## config.mk

```make
export PLATFORM = ihp-sg13g2
export DESIGN_NAME = uart_rx
export DESIGN_NICKNAME = d
export VERILOG_FILES = /design/src/rtl/uart_pkg.sv /design/src/rtl/uart_rx_tick_gen.sv /design/src/rtl/uart_rx.sv
export SDC_FILE = /design/constraint.sdc
export NUM_CORES = 1
export LEC_CHECK = 0
export ABC_AREA = 0
export BUFFER_PORTS_ARGS = -buffer_cell sg13g2_buf_2
export CAP_MARGIN = 10
export CELL_PAD_IN_SITES_DETAIL_PLACEMENT = 1
export CELL_PAD_IN_SITES_GLOBAL_PLACEMENT = 2
export CORE_UTILIZATION = 43
export DETAILED_ROUTE_END_ITERATION = 16
export PLACE_DENSITY_LB_ADDON = 0.1
export SKIP_LAST_GASP = 1
export SLEW_MARGIN = 5
export SYNTH_ARGS = -nofsm -noshare
export SYNTH_HDL_FRONTEND = slang
export SYNTH_SLANG_ARGS = --single-unit
```

## constraint.sdc

```tcl
create_clock -name clk -period 2.15 [get_ports clk]
set_clock_uncertainty 0.1 [all_clocks]
set_input_delay 0.645 -clock clk [delete_from_list [all_inputs] [get_ports clk]]
set_output_delay 0.645 -clock clk [all_outputs]
set_load 0.01 [all_outputs]
```

## src/rtl/uart_pkg.sv

```systemverilog
// uart_pkg: shared UART types and helpers for the Rx and Tx paths.
//   rx_state_t  - receiver FSM state (IDLE, START, DATA, STOP)
//   tick_div()  - clocks per oversample tick, integer floor
package uart_pkg;

    typedef logic [1:0] rx_state_t;

    localparam rx_state_t IDLE  = 2'd0;
    localparam rx_state_t START = 2'd1;
    localparam rx_state_t DATA  = 2'd2;
    localparam rx_state_t STOP  = 2'd3;

    function automatic int tick_div(input int clk_hz, input int baud, input int os);
        return clk_hz / (baud * os);
    endfunction

endpackage

```

## src/rtl/uart_rx_tick_gen.sv

```systemverilog
// uart_rx_tick_gen: oversample tick divider with synchronous phase clear.
//   clk  in  system clock
//   rst  in  synchronous reset, active high
//   clr  in  restart the count at 0 (aligns the sampling phase to the start edge)
//   tick out 1-cycle pulse every DIV clocks
module uart_rx_tick_gen #(
    parameter int DIV = 54
) (
    input  logic clk,
    input  logic rst,
    input  logic clr,
    output logic tick
);

    localparam int W = $clog2(DIV + 1);

    logic [W-1:0] cnt;

    assign tick = cnt == W'(DIV - 1);

    always_ff @(posedge clk)
        cnt <= (rst || clr || tick) ? '0 : cnt + 1'b1;

endmodule

```

## src/rtl/uart_rx.sv

```systemverilog
// uart_rx: 16x-oversampling 8N1 UART receiver, LSB first.
//   clk        in   system clock
//   rst        in   synchronous reset, active high
//   rx         in   serial line, asynchronous, idle high
//   rx_data    out  last correctly received byte
//   rx_valid   out  1-cycle pulse, rx_data just updated
//   frame_err  out  1-cycle pulse, stop bit sampled low
//   busy       out  frame in progress
module uart_rx
    import uart_pkg::*;
#(
    parameter int CLK_HZ     = 100_000_000,
    parameter int BAUD       = 115_200,
    parameter int OVERSAMPLE = 16,
    parameter int DATA_BITS  = 8
) (
    input  logic                 clk,
    input  logic                 rst,
    input  logic                 rx,
    output logic [DATA_BITS-1:0] rx_data,
    output logic                 rx_valid,
    output logic                 frame_err,
    output logic                 busy
);

    localparam int TICK_DIV = tick_div(CLK_HZ, BAUD, OVERSAMPLE);
    localparam int SW       = $clog2(OVERSAMPLE);
    localparam int BW       = $clog2(DATA_BITS + 1);

    logic                 rx_m, rx_s, rx_d;
    rx_state_t            state;
    logic [SW-1:0]        s_cnt;
    logic [BW-1:0]        b_cnt;
    logic [DATA_BITS-1:0] shreg;
    logic                 tick, start_edge, s_mid, s_last, b_last;

    // Only a fresh falling edge starts a frame, so a line stuck low never re-triggers.
    assign start_edge = state == IDLE && rx_d && !rx_s;
    assign s_mid      = s_cnt == SW'(OVERSAMPLE / 2 - 1);
    assign s_last     = s_cnt == SW'(OVERSAMPLE - 1);
    assign b_last     = b_cnt == BW'(DATA_BITS - 1);
    assign busy       = state != IDLE;

    uart_rx_tick_gen #(.DIV(TICK_DIV)) u_tick (
        .clk  (clk),
        .rst  (rst),
        .clr  (start_edge),
        .tick (tick)
    );

    always_ff @(posedge clk) begin
        if (rst) begin
            rx_m      <= 1'b1;
            rx_s      <= 1'b1;
            rx_d      <= 1'b1;
            state     <= IDLE;
            s_cnt     <= '0;
            b_cnt     <= '0;
            shreg     <= '0;
            rx_data   <= '0;
            rx_valid  <= 1'b0;
            frame_err <= 1'b0;
        end else begin
            rx_m      <= rx;
            rx_s      <= rx_m;
            rx_d      <= rx_s;
            rx_valid  <= 1'b0;
            frame_err <= 1'b0;
            case (state)
                IDLE: if (start_edge) begin
                    state <= START;
                    s_cnt <= '0;
                end
                // Mid start bit: a high line here means the edge was a glitch.
                START: if (tick) begin
                    if (s_mid) begin
                        state <= rx_s ? IDLE : DATA;
                        s_cnt <= '0;
                        b_cnt <= '0;
                    end else begin
                        s_cnt <= s_cnt + 1'b1;
                    end
                end
                DATA: if (tick) begin
                    if (s_last) begin
                        shreg <= {rx_s, shreg[DATA_BITS-1:1]};
                        s_cnt <= '0;
                        b_cnt <= b_last ? '0 : b_cnt + 1'b1;
                        state <= b_last ? STOP : DATA;
                    end else begin
                        s_cnt <= s_cnt + 1'b1;
                    end
                end
                // Leaving at mid stop bit leaves half a bit to catch a back-to-back start edge.
                STOP: if (tick) begin
                    if (s_last) begin
                        state     <= IDLE;
                        s_cnt     <= '0;
                        rx_valid  <= rx_s;
                        frame_err <= !rx_s;
                        rx_data   <= rx_s ? shreg : rx_data;
                    end else begin
                        s_cnt <= s_cnt + 1'b1;
                    end
                end
                default: state <= IDLE;
            endcase
        end
    end

endmodule
```

==> impl_results.md, run 1 <==
* Final nets at 264
* Metal2 wire length at 3310 um
* Pins Over Slew Limit at 0
* # Taps at 0
* First-pass GRT wire length at 9770 um
* Crit Path Category: reg -> reg
* Syn. warnings at 1
* CTS Buffer Depth at 2
* Drt drc at 0
* Worst setup EP type: flop
* Pins over their fanout limit at 0
* Setup TNS Final at 0 ns
* Pre-CTS setup slack at 0.593 ns
* Clk Latency, worst-skew pair at 0.22 ns
* Post-CTS Hold Buffers at 0
* P_leak at 224 nW
* H-tree Lvls at 3
* GPL Wtd Cong at 0.455
* Top cells by count, synth: 37 x dfrbpq_1, 27 x nand3_1, 23 x a21oi_1, 23 x o21ai_1, 11 x nor2_1
* Status: finished, final reports clean
* Synth top area share at 0.535
* Clock root cell: buf_4
* Final setup violation count at 0
* Max-cap viol count at 0
* Initial Util at 0.441
* Post-synthesis sequential area ratio at 0.535
* Worst setup SP type: flop
* Die ar. at 15300 um2
* CTS tree: done
* Number of CTS-inserted buffers at 9
* Top Ports at 14
* Share of cells above drive strength 1 at 0.111
* Slew @ Worst Pin at 0.395 ns
* Crit path DAT at 1.57 ns
* PostCTS Resize Cnt at 0
* Post-CTS Setup Bufs at 0
* Die Ht at 124 um
* Final non-filler cell total at 262
* Std-Cell Rows at 23
* Area grow syn2layout at 14.4%
* ANT cells at 0
* GRT Util Overall at 0.0564
* Drt wl/cell at 22.5 um
* Post-route setup slack at 0.573 ns
* Fin crit share at 0.733
* Initial antenna violation count at 0
* PD cells at 332 nW/um2
* Cell taking the most area after synthesis: dfrbpq_1
* # port buffers at 13
* Setup repair after global routing missed its margin: false
* Hold/Removal Path Class: reg -> reg
* Placed Cells incl. Taps at 250
* Ranking of synthesized cells by area: dfrbpq_1 54%, nand3_1 7.2%, a21oi_1 6.2%, o21ai_1 6.2%, nor2_1 2.4%
* Largest net degree at the start of global routing at 9
* Vias after detailed routing at 1522
* Max-slew headroom at 0.843
* Cell with the most instances after synthesis: dfrbpq_1
* Overall power at 1.29 mW
* Clock slew at reported path FFs at 0.04 ns
* Vias/cell at 5.81
* Post-synth top flop: dfrbpq_1
* Metal4 wire length at 89 um
* Post-synth cell types at 32
* Global route overflow at 0
* Fillcell total at 534
* CP Max Fanout at 8
* Final min period at 1.58 ns
* Die X at 124 um
* DRT antenna net count at 0
* Placeable Area at 7680 um2
* # clock sinks at 37
* Number of global-route vias before repair at 1660
* Synthesized area at 3390 um2
* Routed WL at 5890 um
* Synth Register Bits at 37
* Endpoints failing hold at 0
* Worst EP required at 2.15 ns
* Detailed Route Iter0 Violations at 62
* Fin util at 0.504
* Iteration count of the initial detailed-routing pass at 4
* Gate count after technology mapping at 199
* Routed Metal3 length at 2490 um
* Hpwl dp at 4630 um
* Mean Syn Cell Area at 17.0 um2
* Max Clock Freq at 0.634 GHz
* Max rail drop VDD at 2330 uV
## through the flow
stage | hold slack (ns) | instance area [um2]
global route | 0.206 | 3870
finish | 0.185 | 3870
global placement | 0.168 | 3730
detailed placement | 0.181 | 3730
CTS | 0.194 | 3870
floorplan | 0.156 | 3650
## cells by family (layout without fill, tap and decap cells)
| logic type | Yosys count | count (layout) | synth area share |
|---|---|---|---|
| DFF | 37 | 37 | 0.535 |
| xor gates and xnor gates | 4 | 4 | 0.0171 |
| and+or+nand+nor | 86 | 86 | 0.245 |
| other | 1 | 37 | 0.00214 |
| AOI/OAI and AO/OA | 49 | 49 | 0.134 |
| buffers and inverters | 20 | 47 | 0.0557 |
| muxes | 2 | 2 | 0.0107 |
## cells in the final DEF, fill, tap and decap left out, drive strengths merged
master / n
nor2: 13
nor3: 5
or2: 4
a22oi: 2
nor2b: 4
a21oi: 23
a221oi: 1
nor4: 4
and2: 5
mux2: 2
o21ai: 23
nand3b: 5
tiehi: 37
or4: 3
nand3: 27
xnor2: 1
nand2b: 7
buf: 37
inv: 10
dfrbpq: 37
and3: 1
nand2: 5
xor2: 3
nand4: 3
## critical path: stages (launching register included)
cell	delay, ns
dfrbpq_1	0.23
nand3_1	0.17
nor4_2	0.35
buf_2	0.22
buf_1	0.17
nand3_1	0.13
a21oi_1	0.08
## final cells by class
type,count,area (um2),area share
timing repair buffer,28,229,0.0590
multi-input combinational,141,1380,0.356
sequential,37,1810,0.468
inverter,7,39.9,0.0103
clock buffer,9,131,0.0337
tie,37,269,0.0693
clock inverter,3,16.3,0.00422
## power by group
group	internal (mW)	switching [mW]	total [mW]
registers	0.932	0.00390	0.936
clock network	0.157	0.155	0.313
logic	0.0126	0.0265	0.0391
total	1.10	0.186	1.29
## worst paths after layout
| kind | start | end | slack, ns | cells past startpoint |
|---|---|---|---|---|
| min | b_cnt[3] | b_cnt[3] | 0.19 | 2 |
| min reg2reg | b_cnt[3] | b_cnt[3] | 0.19 | 2 |
| max reg2reg | s_cnt[0] | rx_data[2] | 0.57 | 6 |
| max | s_cnt[0] | rx_data[2] | 0.57 | 6 |
## sequential cells by signal (all words and copies together), names as in the netlist
register	flops
rx_valid	1
u_tick.cnt	6
shreg	8
rx_s	1
rx_data	8
rx_m	1
b_cnt	4
frame_err	1
s_cnt	4
state	2
rx_d	1
## metal layers
| metal | up-vias | part of all wire | global-route usage |
|---|---|---|---|
| Metal3 | 14 | 0.42 | 0.0851 |
| Metal5 | - | 0 | 0 |
| Metal4 | 0 | 0.015 | 0 |
| Metal2 | 693 | 0.56 | 0.149 |
| Metal1 | 815 | - | - |
Power figures use the tool's default switching activity.
==> inputs of run 2 (changes only) <==
- CORE_UTILIZATION: 43 -> 40
- clock period: 2.15 -> 1.59 ns (I/O delays scaled with it)
==> run 2 against run 1 <==
Net effect: sequential power grew 36%; clock power grew 37%; maximum frequency grew 15%; die area grew 5.3%; critical endpoint is now rx_data[3]; largest cell class unchanged.
==> impl_results.md, run 2 (synthesis results as in run 1) <==
* Die Ht at 127 um (+2.6%)
* Fin util at 0.489 (-0.0160)
* Comb pwr share at 0.030 (about the same)
* P_int at 1.49 mW (+35%)
* Max-cap viol count at 0 (unchanged)
* GPL Wtd Cong at 0.456 (+0.22%)
* Max Clock Freq at 0.728 GHz (+15%)
* First-pass GRT wire length at 10400 um (+6.1%)
* Commonest non-fill, non-tap cells in the layout: 37 x dfrbpq_1, 37 x tiehi, 27 x nand3_1
* Share of cells above drive strength 1 at 0.106 (-0.00503)
* Placeable Area at 7970 um2 (+3.8%)
* Endpoints failing hold at 0 (unchanged)
* Iteration count of the initial detailed-routing pass at 4 (unchanged)
* Worst EP required at 1.59 ns (-0.56 ns)
* Pins Over Slew Limit at 0 (unchanged)
* Most frequent CP cell: nand3_1
* Top Ports at 14 (unchanged)
* Switching power at 0.258 mW (+39%)
* DRT antenna net count at 0 (unchanged)
* H-tree Lvls at 3 (unchanged)
* # Taps at 0 (unchanged)
* Metal4 wire length at 124 um (+39%)
* Max-slew headroom at 0.877 (+0.0348)
* PD cells at 449 nW/um2 (+35%)
* Setup TNS Final at 0 ns (unchanged)
* Setup repair after global routing missed its margin: false
* Pins over their fanout limit at 0 (unchanged)
* Std-Cell Rows at 23 (unchanged)
* GRT Util Overall at 0.0582 (+0.00180)
* Crit Path Category: reg -> reg
* Slowest-stage cell, CP: nor4_2
* Crit-path leading delay family: simple AND/OR/NAND/NOR gates
* Clock slew at reported path FFs at 0.04 ns (about the same)
* Hold/Removal Path Class: reg -> reg
* P_leak at 241 nW (+7.7%)
* Initial antenna violation count at 0 (unchanged)
* Post-CTS Hold Buffers at 0 (unchanged)
* Crit path DAT at 1.37 ns (-0.20 ns)
* Metal2 wire length at 3480 um (+5.1%)
* Fin crit share at 0.864 (+0.130)
* CP Max Fanout at 8 (unchanged)
* Worst setup SP type: flop
* CP bufs+invs at 1 (-1)
* Area grow syn2layout at 15.0%
* Worst setup EP type: flop
* Clock Power Share at 0.246 (+0.003)
* # clock sinks at 37 (unchanged)
* ANT cells at 0 (unchanged)
* Drt wl/cell at 23.1 um (+2.8%)
* PostCTS Resize Cnt at 0 (unchanged)
* Initial Util at 0.425 (-0.0162)
* Number of CTS-inserted buffers at 9 (unchanged)
* Final nets at 267 (+1.1%)
* Sequential power share at 0.725 (-0.002)
* Biggest registers after layout: rx_data: 8 flops, shreg: 8 flops, u_tick.cnt: 6 flops
* Critical-path cell list: nand3_1 > nor4_2 > buf_1 > nand3_1 > a21oi_1
* Final min period at 1.37 ns (-0.204 ns)
* Max rail drop VDD at 2020 uV (-13%)
* Switching share of power at 0.148 (+0.00345)
* Hpwl dp at 4800 um (+3.7%)
* Status: finished, final reports clean
* CTS tree: done
* Hold WS at 0.181 ns (-0.00433 ns)
* Vias/cell at 5.85 (+0.75%)
* Drt drc at 0 (unchanged)
* Worst stage delay on the critical path at 0.27 ns (-0.08 ns)
* Clk Latency, worst-skew pair at 0.23 ns (about the same)
* CTS Buffer Depth at 2 (unchanged)
* Slew @ Worst Pin at 0.307 ns (-0.0873 ns)
* Die ar. at 16100 um2 (+5.3%)
* Final setup violation count at 0 (unchanged)
* Reg2Reg Setup Slack at 0.22 ns (-0.36 ns)
* Vias after detailed routing at 1551 (+1.9%)
* # port buffers at 13 (unchanged)
* Routed WL at 6120 um (+4.0%)
* Die X at 127 um (+2.6%)
* Detailed Route Iter0 Violations at 86 (+39%)
* Overall power at 1.75 mW (+36%)
* Number of global-route vias before repair at 1671 (+0.66%)
* Largest net degree at the start of global routing at 9 (unchanged)
* Global route overflow at 0 (unchanged)
* Post-CTS Setup Bufs at 0 (unchanged)
* Routed Metal3 length at 2520 um (+1.2%)
* Clock root cell: buf_4
[run 2: cell types whose count changed in the layout (fill, tap and decap cells not counted)]
| cell | before | now |
|---|---|---|
| buf_1 | 14 | 18 |
| buf_2 | 14 | 13 |
[run 2: tightest hold or removal path: stages (launching register included)]
cell,delay [ns]
dfrbpq_1,0.18
inv_1,0.03
nor3_1,0.03
[run 2: final cells by class]
| type | instances | area [um2] |
|---|---|---|
| Inverter | 7 | 39.9 |
| Multi-Input combinational cell | 141 | 1380 |
| Tie cell | 37 | 269 |
| Clock buffer | 9 | 131 |
| Fill cell | 564 | 4080 |
| Timing Repair Buffer | 31 | 249 |
| Clock inverter | 3 | 16.3 |
| Sequential cell | 37 | 1810 |
[run 2: routing by layer]
layer	vias to the layer above	part of all wire	track usage
Metal5	-	0	0
Metal3	27	0.41	0.0861
Metal1	824	-	-
Metal4	0	0.020	0
Metal2	700	0.57	0.155
[run 2: worst paths after layout]
path,from,to,cells past startpoint
max,s_cnt[0],rx_data[3],5
min,b_cnt[3],b_cnt[3],2
max reg2reg,s_cnt[0],rx_data[3],5
min reg2reg,b_cnt[3],b_cnt[3],2
[run 2: stage by stage]
| step | instances | setup slack, ns | instance area, um2 |
|---|---|---|---|
| 3_5_place_dp | 253 | 0.221 | 3750 |
| 4_1_cts | 265 | 0.199 | 3890 |
| 5_1_grt | 265 | 0.0654 | 3890 |
| 2_1_floorplan | 235 | 0.410 | 3650 |
| 6_report | 265 | 0.217 | 3890 |
| 3_3_place_gp | 253 | 0.299 | 3750 |
[run 2: power groups by stage]
stage          Clock (mW)  Combinational [mW]  Sequential (mW)
2_1_floorplan           0              0.0420             1.28
3_3_place_gp            0              0.0497             1.28
3_5_place_dp            0              0.0512             1.28
4_1_cts             0.446              0.0514             1.27
5_1_grt             0.490              0.0599             1.27
6_report            0.429              0.0523             1.27
==> inputs of run 3 (changes only) <==
- PLACE_DENSITY: unset -> 0.88
- PLACE_DENSITY_LB_ADDON: 0.1 -> unset
- REMOVE_ABC_BUFFERS: unset -> 1
==> run 3 against run 2 <==
Net effect: register-to-register slack lost 0.02 ns; wire length shrank 5.4%; largest cell class unchanged; flip-flop and latch count is the same; sequential power is essentially flat.
==> impl_results.md, run 3 (synthesis results as in run 1) <==
* CP Max Fanout at 8 (unchanged)
* Setup TNS Final at 0 ns (unchanged)
* Final min period at 1.39 ns (+0.0175 ns)
* Global route overflow at 0 (unchanged)
* Overall power at 1.76 mW (+0.54%)
* Hold/Removal Path Class: reg -> reg
* # Taps at 0 (unchanged)
* Crit path DAT at 1.39 ns (+0.02 ns)
* Worst hold path endpoint: b_cnt[3]
* Number of global-route vias before repair at 1629 (-2.5%)
* P_leak at 240 nW (-0.38%)
* Initial antenna violation count at 0 (unchanged)
* Commonest non-fill, non-tap cells in the layout: 37 x dfrbpq_1, 37 x tiehi, 27 x nand3_1
* Crit Path Category: reg -> reg
* # port buffers at 13 (unchanged)
* GRT Util Overall at 0.0553 (-0.00294)
* Clk Latency, worst-skew pair at 0.23 ns (about the same)
* Std-Cell Rows at 23 (unchanged)
* Placed cell area at 3770 um2 (+0.58%)
* Worst R2R Start: u_tick.cnt[2]
* Hpwl dp at 4290 um (-11%)
* Detailed Route Iter0 Violations at 81 (-5.8%)
* Area grow syn2layout at 15.6%
* CTS tree: done
* Drt drc at 0 (unchanged)
* Die Ht at 127 um (unchanged)
* Largest net degree at the start of global routing at 9 (unchanged)
* H-tree Lvls at 3 (unchanged)
* CTS Buffer Depth at 2 (unchanged)
* Initial Util at 0.425 (unchanged)
* Fillcell total at 567 (+0.53%)
* Iteration count of the initial detailed-routing pass at 4 (unchanged)
* Routed WL at 5790 um (-5.4%)
* Worst setup SP type: flop
* HP Start: b_cnt[3]
* Reg-to-reg critical path endpoint: rx_data[5]
* Endpoints failing hold at 0 (unchanged)
* Clock root cell: buf_4
* Pins over their fanout limit at 0 (unchanged)
* First-pass GRT wire length at 9860 um (-4.9%)
* Top Ports at 14 (unchanged)
* Post-CTS Hold Buffers at 0 (unchanged)
* Fin area at 3920 um2 (+0.56%)
* Fin crit share at 0.875 (+0.0110)
* Reg2Reg Setup Slack at 0.20 ns (-0.02 ns)
* Vias/cell at 5.67 (-3.1%)
* Max-slew headroom at 0.838 (-0.0391)
* Die ar. at 16100 um2 (unchanged)
* Clock slew at reported path FFs at 0.04 ns (about the same)
* Hold Crit Depth at 2 (unchanged)
* Max Clock Freq at 0.719 GHz (-1.3%)
* PostCTS Resize Cnt at 0 (unchanged)
* # clock sinks at 37 (unchanged)
* Max rail drop VDD at 2920 uV (+45%)
* Setup repair after global routing missed its margin: false
* R2R cell count at 5 (unchanged)
* Drt wl/cell at 21.8 um (-5.8%)
* Pins Over Slew Limit at 0 (unchanged)
* Placeable Area at 7970 um2 (unchanged)
* Number of CTS-inserted buffers at 9 (unchanged)
* DRT antenna net count at 0 (unchanged)
* ANT cells at 0 (unchanged)
* Final nets at 268 (+0.37%)
* Max-cap viol count at 0 (unchanged)
* Vias after detailed routing at 1509 (-2.7%)
* Die X at 127 um (unchanged)
* Biggest registers after layout: rx_data: 8 flops, shreg: 8 flops, u_tick.cnt: 6 flops
* Share of cells above drive strength 1 at 0.124 (+0.0184)
* Slew @ Worst Pin at 0.405 ns (+0.0980 ns)
* Status: finished, final reports clean
* Worst setup EP type: flop
* GPL Wtd Cong at 0.440 (-3.5%)
* Worst EP required at 1.59 ns (about the same)
* PD cells at 449 nW/um2 (about the same)
* Post-CTS Setup Bufs at 0 (unchanged)
* Final setup violation count at 0 (unchanged)
-- run 3: changes by cell type in the layout (fill, tap and decap cells not counted) --
cell,delta
buf_4,+1
buf_2,+4
buf_1,-4
-- run 3: power breakdown --
part | total [mW] | switching (mW) | internal (mW)
logic | 0.0537 | 0.0356 | 0.0181
registers | 1.27 | 0.00645 | 1.26
clock network | 0.438 | 0.224 | 0.213
-- run 3: critical path, cell delays in order, from the launching register on --
cell	delay [ns]
dfrbpq_1	0.25
nand2b_1	0.13
nor4_2	0.37
buf_4	0.23
nand3_1	0.09
a21oi_1	0.09
-- run 3: worst max path at each step --
stage	start	to	slack [ns]
floorplan	u_tick.cnt[2]	state[0]	0.23
global placement	s_cnt[0]	rx_data[7]	0.30
detailed placement	s_cnt[0]	rx_data[5]	0.20
CTS	s_cnt[0]	rx_data[5]	0.19
global route	s_cnt[0]	rx_data[5]	0.04
finish	u_tick.cnt[2]	rx_data[5]	0.20
-- run 3: final cells by class --
| cell class | count | area (um2) | area share |
|---|---|---|---|
| inverter | 7 | 39.9 | 0.0102 |
| tie | 37 | 269 | 0.0686 |
| multi-input combinational | 141 | 1380 | 0.352 |
| clock inverter | 3 | 16.3 | 0.00417 |
| clock buffer | 9 | 131 | 0.0334 |
| sequential | 37 | 1810 | 0.463 |
| timing repair buffer | 32 | 270 | 0.0690 |
-- run 3: through the flow --
stage / setup slack, ns / util / hold WS (ns) / cells
after global routing: 0.0403 / 0.491 / 0.193 / 266
after CTS: 0.189 / 0.491 / 0.181 / 266
final: 0.199 / 0.491 / 0.179 / 266
after detailed placement: 0.204 / 0.473 / 0.168 / 254
after global placement: 0.304 / 0.473 / 0.167 / 254
after floorplan: 0.228 / - / 0.154 / 222
-- run 3: layer usage --
layer,global-route usage,wire (um)
Metal4,0,35
Metal5,0,22
Metal3,0.0796,2350
Metal2,0.150,3390
